[src/rtl/hazard_forward_unit.sv]
`default_nettype none
// ============================================================================
// Module      : hazard_forward_unit
// Description : EX operand forwarding selects, load-use hazard detection,
//               multi-cycle EX stall sequencer and saturating stall counter.
// Revision    : 1.0 - initial release
// ============================================================================
module hazard_forward_unit #(
    parameter  int REG_AW     = 5,
    parameter  int NUM_SRC    = 2,
    parameter  int FWD_STAGES = 2,
    parameter  int MC_LAT     = 4,
    parameter  int CNT_W      = 16,
    localparam int SEL_W      = $clog2(FWD_STAGES + 1)
) (
    input  logic                        clk,
    input  logic                        rst_n,
    input  logic [NUM_SRC*REG_AW-1:0]   rs_ex,
    input  logic [NUM_SRC*REG_AW-1:0]   rs_id,
    input  logic [NUM_SRC-1:0]          rs_used_id,
    input  logic [REG_AW-1:0]           rd_ex,
    input  logic                        RUWr_ex,
    input  logic                        is_load_ex,
    input  logic                        mc_start_ex,
    input  logic [FWD_STAGES*REG_AW-1:0] rd_fwd,
    input  logic [FWD_STAGES-1:0]       RUWr_fwd,
    input  logic                        cnt_clr,
    output logic [NUM_SRC*SEL_W-1:0]    ForwardSrc,
    output logic                        stall_if,
    output logic                        stall_id,
    output logic                        stall_ex,
    output logic                        flush_ex,
    output logic                        mc_busy,
    output logic [CNT_W-1:0]            stall_cycles
);

    localparam int c_MCW = $clog2(MC_LAT);

    typedef enum logic [1:0] {
        IDLE    = 2'd0,
        MC_BUSY = 2'd1,
        MC_DONE = 2'd2
    } state_t;

    state_t             state_q, state_d;
    logic [c_MCW-1:0]   cnt_q, cnt_d;
    logic [CNT_W-1:0]   stall_cycles_q, stall_cycles_d;

    logic w_mc_stall;
    logic w_lu_en;
    logic w_hit;
    logic w_lu;

    // Scan from the oldest stage down so the youngest matching producer wins.
    generate
        for (genvar i = 0; i < NUM_SRC; i++) begin : g_src
            logic [SEL_W-1:0] w_sel;
            always_comb begin
                w_sel = '0;
                for (int j = FWD_STAGES - 1; j >= 0; j--) begin
                    if (RUWr_fwd[j] && (rd_fwd[j*REG_AW +: REG_AW] != '0) &&
                        (rd_fwd[j*REG_AW +: REG_AW] == rs_ex[i*REG_AW +: REG_AW])) begin
                        w_sel = SEL_W'(j + 1);
                    end
                end
            end
            assign ForwardSrc[i*SEL_W +: SEL_W] = w_sel;
        end
    endgenerate

    always_comb begin
        state_d    = state_q;
        cnt_d      = cnt_q;
        w_mc_stall = 1'b0;
        w_lu_en    = 1'b0;
        case (state_q)
            IDLE: begin
                if (mc_start_ex) begin
                    w_mc_stall = 1'b1;
                    if (MC_LAT == 2) begin
                        state_d = MC_DONE;
                    end else begin
                        state_d = MC_BUSY;
                        cnt_d   = c_MCW'(MC_LAT - 3);
                    end
                end else begin
                    w_lu_en = 1'b1;
                end
            end
            MC_BUSY: begin
                w_mc_stall = 1'b1;
                if (cnt_q == '0) begin
                    state_d = MC_DONE;
                end else begin
                    cnt_d = cnt_q - 1'b1;
                end
            end
            MC_DONE: begin
                state_d = IDLE;
            end
            default: begin
                state_d = IDLE;
            end
        endcase
    end

    always_comb begin
        w_hit = 1'b0;
        for (int i = 0; i < NUM_SRC; i++) begin
            if (rs_used_id[i] && (rs_id[i*REG_AW +: REG_AW] == rd_ex)) begin
                w_hit = 1'b1;
            end
        end
        w_lu = w_lu_en && RUWr_ex && is_load_ex && (rd_ex != '0) && w_hit;
    end

    // Control outputs are gated by reset so an aborted sequence drops at once.
    assign stall_if = rst_n && (w_mc_stall || w_lu);
    assign stall_id = rst_n && (w_mc_stall || w_lu);
    assign stall_ex = rst_n && w_mc_stall;
    assign flush_ex = rst_n && w_lu;
    assign mc_busy  = rst_n && (state_q != IDLE);

    always_comb begin
        stall_cycles_d = stall_cycles_q;
        if (cnt_clr) begin
            stall_cycles_d = '0;
        end else if (stall_id && (stall_cycles_q != {CNT_W{1'b1}})) begin
            stall_cycles_d = stall_cycles_q + 1'b1;
        end
    end

    assign stall_cycles = stall_cycles_q;

    always_ff @(posedge clk or negedge rst_n) begin
        if (!rst_n) begin
            state_q        <= IDLE;
            cnt_q          <= '0;
            stall_cycles_q <= '0;
        end else begin
            state_q        <= state_d;
            cnt_q          <= cnt_d;
            stall_cycles_q <= stall_cycles_d;
        end
    end

endmodule
`default_nettype wire
[config.mk]
export PLATFORM = asap7
export DESIGN_NAME = hazard_forward_unit
export DESIGN_NICKNAME = d
export VERILOG_FILES = /design/src/rtl/hazard_forward_unit.sv
export SDC_FILE = /design/constraint.sdc
export NUM_CORES = 1
export LEC_CHECK = 0
export ABC_CLOCK_PERIOD_IN_PS = 244
export BUFFER_PORTS_ARGS = -buffer_cell BUFx2_ASAP7_75t_R
export CAP_MARGIN = 0
export CORE_MARGIN = 3
export CORE_UTILIZATION = 46
export CORNER = BC
export CTS_CLUSTER_SIZE = 28
export DETAILED_ROUTE_END_ITERATION = 8
export PLACE_DENSITY = 0.78
export SYNTH_ARGS = -nofsm -noshare
export SYNTH_HDL_FRONTEND = slang
export SYNTH_SLANG_ARGS = --single-unit
[constraint.sdc]
# times in ps, capacitances in fF
create_clock -name clk -period 244 [get_ports clk]
set_input_delay 48.8 -clock clk [delete_from_list [all_inputs] [get_ports clk]]
set_output_delay 48.8 -clock clk [all_outputs]
set_load 1 [all_outputs]
==> results of run 1 <==
## cell type report
| cell class | count | area share |
|---|---|---|
| multi-input cells | 127 | 0.449 |
| well taps | 52 | 0.0451 |
| flip-flops and latches | 20 | 0.226 |
| inverters | 29 | 0.0382 |
| tie cells | 20 | 0.0260 |
| repair buffers | 89 | 0.204 |
| clock buffers | 4 | 0.0117 |
## through the flow
stage / worst slack, ps / cell area (µm²) / setup TNS [ps]
floorplan: -2.69 / 25.2 / -8.14
global placement: 2.97 / 32.7 / 0
detailed placement: -0.661 / 32.7 / -0.661
CTS: 0.563 / 33.4 / 0
global route: -4.22 / 33.6 / -13.3
finish: 1.24 / 33.6 / 0
## cells by family (layout without fill, tap and decap cells)
family                 count (synthesis)  in the layout  share of synthesized area
buffers and inverters                 35            122                     0.0731
XOR/XNOR                              37             37                      0.245
AND/OR/NAND/NOR                       59             60                      0.235
flip-flops                            20             20                      0.311
AO/OA/AOI/OAI                         30             30                      0.134
other                                  1             20                    0.00180
## worst max-delay path by stage
stage	startpoint	to	slack, ps	depth (start not counted)
global placement	stall_cycles[6]	stall_cycles[1]	3	7
global route	state_q[0]	stall_id	-4	6
floorplan	stall_cycles[7]	stall_cycles[1]	-3	7
finish	stall_cycles[9]	stall_cycles[1]	1	7
detailed placement	stall_cycles[5]	stall_cycles[1]	-0.7	7
CTS	stall_cycles[5]	stall_cycles[1]	0.6	7
## layout by cell type, fill, tap and decap left out, types with 7 or more instances in the layout
master        n
AND3x1        9
BUFx2        70
AND2x2       11
BUFx3        21
DFFASRHQNx1  20
OA211x2       8
XNOR2x2      35
AND4x1        7
TIEHIx1      20
INVx1        28
OA21x2       10
NOR2x1        7
## registers in the layout (all words and copies together) (netlist names)
register,count
stall_cycles,16
cnt_q,2
state_q,2
## timing repair
| item | CTS | global route |
|---|---|---|
| cloned | 1 | 0 |
| endpoints found under the hold margin | 0 | 0 |
| setup endpoints to repair | 4 | 9 |
| resized for setup | 0 | 5 |
| pin swaps | 1 | 10 |
| setup buffers | 2 | 1 |
## critical path, delay by kind of cell, from the launching register on
kind | cells | cell delay, ps
and+or+nand+nor | 4 | 124
AOI/OAI and AO/OA | 2 | 53
DFF | 1 | 46
xor gates and xnor gates | 1 | 8
## power by group
part	internal (mW)	total, mW	leakage, nW	switching [mW]
Sequential	0.0948	0.104	2.04	0.00948
Combinational	0.103	0.183	19.1	0.0805
Clock	0.0351	0.0735	0.283	0.0384
Total	0.233	0.361	21.4	0.128
## layer usage
layer  GRT usage  part of all wire  up-vias
M1             -                 -      804
M2        0.0701              0.26     1035
M3        0.0774              0.41      134
M4        0.0388              0.17       53
M5        0.0432              0.15        2
M6             0                 0        0
M7             0                 0        -
==> flow_summary.toml, run 1 <==
[clock_network]
clock-sinks = 20
numCtsBuffers = 3
insertion_delay_ps = 35
ctsHoldBuffers = 0
clk_pin_slew_ps = 25
htreeDepth = 1
ctsLongestPathBuffers = 2
root_buffer = "BUFx2"
cts_tree = "built"

[run_status]
status = "finished, final reports clean"

[detailed_routing]
wl_um = 683
drtPass1Iterations = 3
wl_m2_um = 180
via_per_inst = 5.95
wire_per_inst_um = 2.00
drc = 0
ant_nets = 0
dr_wl_m3_um = 281
via_count = 2028
drtIter0Drc = 43
route.m4.wl_um = 117

[place]
gp_congestion = 0.537
placed_cells = 333
hpwl_um = 601
port_buffers = 69

[setup_path]
worst-r2r-setup-slack_ps = 1
worst-path-max-fanout = 5
crit_type = "flop to flop"
cpMaxStageDelayCell = "DFFASRHQNx1"
cp.required_ps = 269
critPathLaunchType = "flop"
worstReg2RegEnd = "stall_cycles[1]"
rr_worst_depth = 7
end_kind = "flop"
path_cells = "OR4x1, OR4x1, OR5x2, OA211x2, OA21x2, XNOR2x1, AND2x2"
cp_common_cell = "OR4x1"
r2r_start = "stall_cycles[9]"
critical-path-max-stage-delay_ps = 46
cp.arrival_ps = 268

[pwr]
p_leak_nw = 21.4
power_mw = 0.361
cellPowerDensity_nw_per_um2 = 10700
peakVddDrop_v = 0.00289

[final_layout]
final_layout_size_suffix_gt1_frac = 0.567
num-nets-final = 335
antenna_cells = 0
fillerInstances = 293
area_growth_pct = 38.0
multiInputGateArea_um2 = 15.1
final_core_util = 0.661
seqCellArea_um2 = 7.58
instances_no_fill = 341

[timing]
max_freq_ghz = 4.12
relSlewSlack = 0.835
worst_hold_slack_ps = 26.0
fin_crit_ps = 243
tightest_slew_ps = 52.7
finalClockSkew_ps = 2.77
hold_viol = 0
finalSetupViolations = 0
drv_slew = 0
grt_setup_unrepaired = "true"
finalCritPeriodShare = 0.995

[hold_path]
hold_path.class = "input port to flop"
whs_path_depth = 2
worstHoldStart = "cnt_clr"
hold_end = "stall_cycles[0]"

[yosys]
async_reset_ff_frac = 1.00
synth.most_common_cell = "XNOR2x2"
yosysSeqAreaShare = 0.311
ys_ff_latch = 20
mappedNetlistArea_um2 = 24.3
postSynthCellCount = 182
synth_top_area_frac = 0.311
yosysWarnings = 1
synth_cell_types = 29
ys_top_cells_by_area = "DFFASRHQNx1 31%, XNOR2x2 23%, INVx1 5.2%"
ys.flop_type = "DFFASRHQNx1"
synth_commonest_cells = "35 x XNOR2x2, 29 x INVx1, 20 x DFFASRHQNx1, 11 x AND2x2"
yosysTopAreaCell = "DFFASRHQNx1"
synth_area_per_cell_um2 = 0.134

[die]
die-height_um = 13.3
start_util = 0.479
core-area_um2 = 50.8
die_w_um = 13.3
ios = 70
fp-row-count = 26
die_area_um2 = 176

[global_route]
overflow = 0
grt_pass1_wl_um = 1010
grt_max_degree = 22
grt_usage = 0.0457
grt_pass1_vias = 1951

[job]
maxCapViolCount = 0
Power figures use the tool's default switching activity.
==> inputs of run 2 (changes only) <==
--- a/config.mk
+++ b/config.mk
@@ -13,6 +13,7 @@
 export CORNER = BC
 export CTS_CLUSTER_SIZE = 28
 export DETAILED_ROUTE_END_ITERATION = 8
+export MAX_ROUTING_LAYER = M5
 export PLACE_DENSITY = 0.78
 export SYNTH_ARGS = -nofsm -noshare
 export SYNTH_HDL_FRONTEND = slang
==> run 2 against run 1 <==
Net effect:
- sequential power about the same
- wire length up 1.3%
- clock skew up 0.26 ps
- utilization up 0.66 points
- count of clock-buffer cells in the layout unchanged
- total power up 1.3%
- largest power group unchanged
==> flow_summary.toml, run 2 (synthesized netlist as in run 1, its figures left out) <==
[setup_path]
cpLargestDelayFamily = "simple AND/OR/NAND/NOR gates"
crit_type = "flop to output port"
cpMaxStageDelayCell = "DFFASRHQNx1"
worstReg2RegEnd = "stall_cycles[4]"
end_kind = "output port"
cp.required_ps = 195
r2r_start = "stall_cycles[7]"
critical-path-max-stage-delay_ps = 51
crit_buf_inv = 2
cp.arrival_ps = 191
critPathLaunchType = "flop"
worst-r2r-setup-slack_ps = 5
path_cells = "AND4x1, AND4x1, OA21x2, NOR2x1, INVx1, BUFx3"
worst-path-max-fanout = 3
cp_common_cell = "AND4x1"
rr_worst_depth = 7

[clock_network]
clk_pin_slew_ps = 26
htreeDepth = 1
cts_tree = "built"
ctsLongestPathBuffers = 2
numCtsBuffers = 3
insertion_delay_ps = 35
clock-sinks = 20
root_buffer = "BUFx2"
ctsHoldBuffers = 0

[place]
dp_slack_ps = -1.67
port_buffers = 69
hpwl_um = 600
gp_congestion = 0.588

[die]
die_w_um = 13.3
fp-row-count = 26
die_area_um2 = 176
die-height_um = 13.3
start_util = 0.479
core-area_um2 = 50.8
ios = 70

[detailed_routing]
via_per_inst = 5.97
wl_um = 692
ant_nets = 0
wire_per_inst_um = 2.01
drc = 0
drtPass1Iterations = 3
via_count = 2059
drtIter0Drc = 26

[pwr]
p_leak_nw = 21.8
peakVddDrop_v = 0.00285
cellPowerDensity_nw_per_um2 = 10800

[final_layout]
final_layout_size_suffix_gt1_frac = 0.570
largest_reg_flops = 16
layout_commonest_cell = "BUFx2"
fillerInstances = 282
multiInputGateArea_um2 = 15.1
num-nets-final = 339
seqCellArea_um2 = 7.58
layout_common_cells = "70 x BUFx2, 35 x XNOR2x2, 29 x INVx1, 25 x BUFx3"
antenna_cells = 0
final_core_util = 0.668
area_growth_pct = 39.3

[timing]
finalCritPeriodShare = 0.984
fin_setup_tns_ps = 0
worst_hold_slack_ps = 25.1
finalClockSkew_ps = 3.04
fin_crit_ps = 240
grt_setup_unrepaired = "true"
relSlewSlack = 0.837
drv_slew = 0
finalSetupViolations = 0
hold_viol = 0
worst_slack_ps = 3.78
tightest_slew_ps = 52.2
max_freq_ghz = 4.16

[hold_path]
hold_path.class = "input port to flop"
hold_end = "stall_cycles[8]"
worstHoldStart = "cnt_clr"
whs_path_depth = 2

[run_status]
status = "finished, final reports clean"

[global_route]
grt_max_degree = 22
grt_pass1_wl_um = 1040
grt_usage = 0.0601
grt_pass1_vias = 2003
overflow = 0

[job]
maxCapViolCount = 0
-- run 2: cell count changes in the layout (fill, tap and decap cells not counted), sizes merged --
cell and change:
BUF +4
-- run 2: power breakdown --
part           internal, mW  switching, mW
Sequential           0.0948        0.00927
Clock                0.0351         0.0389
Combinational         0.107         0.0810
Total                 0.237          0.129
-- run 2: final cells by class --
class | instances | area share
clock buffer | 4 | 0.0116
inverter | 29 | 0.0374
multi-input combinational | 127 | 0.444
sequential | 20 | 0.223
tap | 52 | 0.0447
tie | 20 | 0.0258
timing repair buffer | 93 | 0.213
-- run 2: timing repair --
item                       in CTS  in global routing
pin swaps                       3                  7
gates cloned                    1                  0
resized for setup               0                  3
setup buffers                   4                  3
setup endpoints to repair       7                  4
-- run 2: worst max path at each step --
stage | startpoint | cells past startpoint | slack [ps] | endpoint
after global placement | stall_cycles[6] | 7 | 3 | stall_cycles[1]
after detailed placement | stall_cycles[5] | 7 | -2 | stall_cycles[1]
after floorplan | stall_cycles[7] | 7 | -3 | stall_cycles[1]
after CTS | state_q[0] | 6 | 2 | stall_id
final | state_q[0] | 6 | 4 | stall_if
after global routing | state_q[0] | 6 | -3 | stall_id
-- run 2: through the flow --
step | power, mW | cell area (µm²) | std cells
6_report | 0.366 | 33.9 | 345
4_1_cts | 0.359 | 33.6 | 342
3_5_place_dp | 0.282 | 32.7 | 333
2_1_floorplan | 0.228 | 25.2 | 201
3_3_place_gp | 0.281 | 32.7 | 333
5_1_grt | 0.379 | 33.9 | 345
-- run 2: worst reg2reg max path: cells and delay by family, from the launching register on --
kind / cells / stage delay (ps)
XOR/XNOR: 1 / 21
buffers and inverters: 1 / 17
AO/OA/AOI/OAI: 1 / 32
AND/OR/NAND/NOR: 4 / 113
flip-flops: 1 / 46
-- run 2: routing by layer --
layer	track usage	routed length, µm
M2	0.0781	201
M3	0.0844	300
M4	0.0324	107
M5	0.0347	82
M6	-	0
M7	-	0
==> inputs of run 3 (changes only) <==
--- a/config.mk
+++ b/config.mk
@@ -8,13 +8,15 @@
 export ABC_CLOCK_PERIOD_IN_PS = 244
 export BUFFER_PORTS_ARGS = -buffer_cell BUFx2_ASAP7_75t_R
 export CAP_MARGIN = 0
+export CELL_PAD_IN_SITES_DETAIL_PLACEMENT = 1
+export CELL_PAD_IN_SITES_GLOBAL_PLACEMENT = 1
 export CORE_MARGIN = 3
-export CORE_UTILIZATION = 46
+export CORE_UTILIZATION = 35
 export CORNER = BC
 export CTS_CLUSTER_SIZE = 28
 export DETAILED_ROUTE_END_ITERATION = 8
 export MAX_ROUTING_LAYER = M5
-export PLACE_DENSITY = 0.78
+export PLACE_DENSITY_LB_ADDON = 0.1
 export SYNTH_ARGS = -nofsm -noshare
 export SYNTH_HDL_FRONTEND = slang
 export SYNTH_SLANG_ARGS = --single-unit
==> run 3 against run 2 <==
Net effect:
- utilization down 16 points
- combinational power grew 3%
- clock skew decreased by 0.12 ps
- sequential power hardly changed
- largest power group unchanged
==> flow_summary.toml, run 3 (synthesized netlist as in run 1, its figures left out) <==
[run_status]
status = "finished, final reports clean"

[final_layout]
layout_common_cells = "70 x BUFx2, 35 x XNOR2x2, 30 x BUFx3, 28 x INVx1"
largest_reg_flops = 16
final_layout_size_suffix_gt1_frac = 0.579
antenna_cells = 0
area_growth_pct = 41.1
instances_no_fill = 357
layout_commonest_cell = "BUFx2"
num-nets-final = 343

[setup_path]
cp.depth = 7
cpMaxStageDelayCell = "DFFASRHQNx1"
end_kind = "flop"
critPathLaunchType = "flop"
path_cells = "OR4x1, OR4x1, OR5x2, OA211x2, OA21x2, XNOR2x1, AND2x2"
crit_buf_inv = 0
cp.required_ps = 269
cpLargestDelayFamily = "simple AND/OR/NAND/NOR gates"
crit_type = "flop to flop"
rr_worst_depth = 7
worst-path-max-fanout = 5
cp_common_cell = "OR4x1"
critical-path-max-stage-delay_ps = 46
cp.arrival_ps = 264

[pwr]
peakVddDrop_v = 0.00195
cellPowerDensity_nw_per_um2 = 10400
power_mw = 0.357
p_leak_nw = 22.1

[timing]
max_freq_ghz = 4.19
drv_slew = 0
tightest_slew_ps = 52.5
relSlewSlack = 0.836
grt_setup_unrepaired = "true"
finalSetupViolations = 0
finalCritPeriodShare = 0.978
fin_crit_ps = 239
hold_viol = 0
finalClockSkew_ps = 2.92
worst_hold_slack_ps = 25.0

[global_route]
overflow = 0
grt_max_degree = 22
grt_pass1_wl_um = 1080
grt_usage = 0.0535
grt_pass1_vias = 2052

[detailed_routing]
wl_um = 713
drc = 0
drtIter0Drc = 39
via_count = 2012
wire_per_inst_um = 2.00
ant_nets = 0
drtPass1Iterations = 4
via_per_inst = 5.64

[die]
die_w_um = 14.3
ios = 70
die_area_um2 = 206
die-height_um = 14.3
core-area_um2 = 67.4
fp-row-count = 30
start_util = 0.361

[clock_network]
clock-sinks = 20
ctsLongestPathBuffers = 2
clk_pin_slew_ps = 27
cts_tree = "built"
insertion_delay_ps = 35
root_buffer = "BUFx2"
numCtsBuffers = 3
htreeDepth = 1

[place]
placed_cells = 343
gp_congestion = 0.567
hpwl_um = 619
port_buffers = 69

[hold_path]
hold_path.class = "input port to flop"
whs_path_depth = 2

[job]
maxCapViolCount = 0
-- run 3: final cells by class --
type	count	area, µm²
Fill cell	522	33.0
Multi-Input combinational cell	127	15.1
Sequential cell	20	7.58
Timing Repair Buffer	97	7.51
Tap cell	60	1.75
Inverter	29	1.28
Tie cell	20	0.875
Clock buffer	3	0.219
Clock inverter	1	0.0729
-- run 3: repair_timing --
| item | in CTS | in global routing |
|---|---|---|
| hold buffers | 0 | 0 |
| cloned | 0 | 1 |
| setup buffers | 3 | 6 |
| pin swaps | 0 | 7 |
| resized for setup | 0 | 4 |
| endpoints found under the setup margin | 2 | 6 |
-- run 3: stage by stage --
step / setup WS [ps] / util / TNS [ps] / cell area [µm²]
floorplan: -2.69 / - / -8.14 / 25.2
global placement: 2.39 / 0.492 / 0 / 33.1
detailed placement: 1.18 / 0.492 / 0 / 33.1
CTS: 0.934 / 0.500 / 0 / 33.7
global route: -4.64 / 0.510 / -11.6 / 34.4
finish: 5.39 / 0.510 / 0 / 34.4
-- run 3: final timing paths --
kind | start | end | slack (ps)
worst max-delay path | stall_cycles[10] | stall_cycles[1] | 5
worst min-delay path | cnt_clr | stall_cycles[0] | 25
worst max register to register | stall_cycles[10] | stall_cycles[1] | 5
worst min register to register | cnt_q[1] | cnt_q[1] | 41
max in group asynchronous | rst_n | state_q[0] | 199
min in group asynchronous | rst_n | stall_cycles[9] | 30
-- run 3: per-layer routing --
layer  routed length, µm  GRT usage  up-vias
M7                     0          -        -
M6                     0          -        0
M5                    53     0.0213        0
M4                    98     0.0292       45
M3                   326     0.0806       96
M2                   235     0.0711     1054
M1                     -          -      817
-- run 3: power by group --
group | leakage, nW | internal, mW | total, mW | switching, mW
registers | 2.04 | 0.0948 | 0.105 | 0.00973
clock network | 0.179 | 0.0191 | 0.0597 | 0.0406
logic | 19.9 | 0.112 | 0.193 | 0.0811
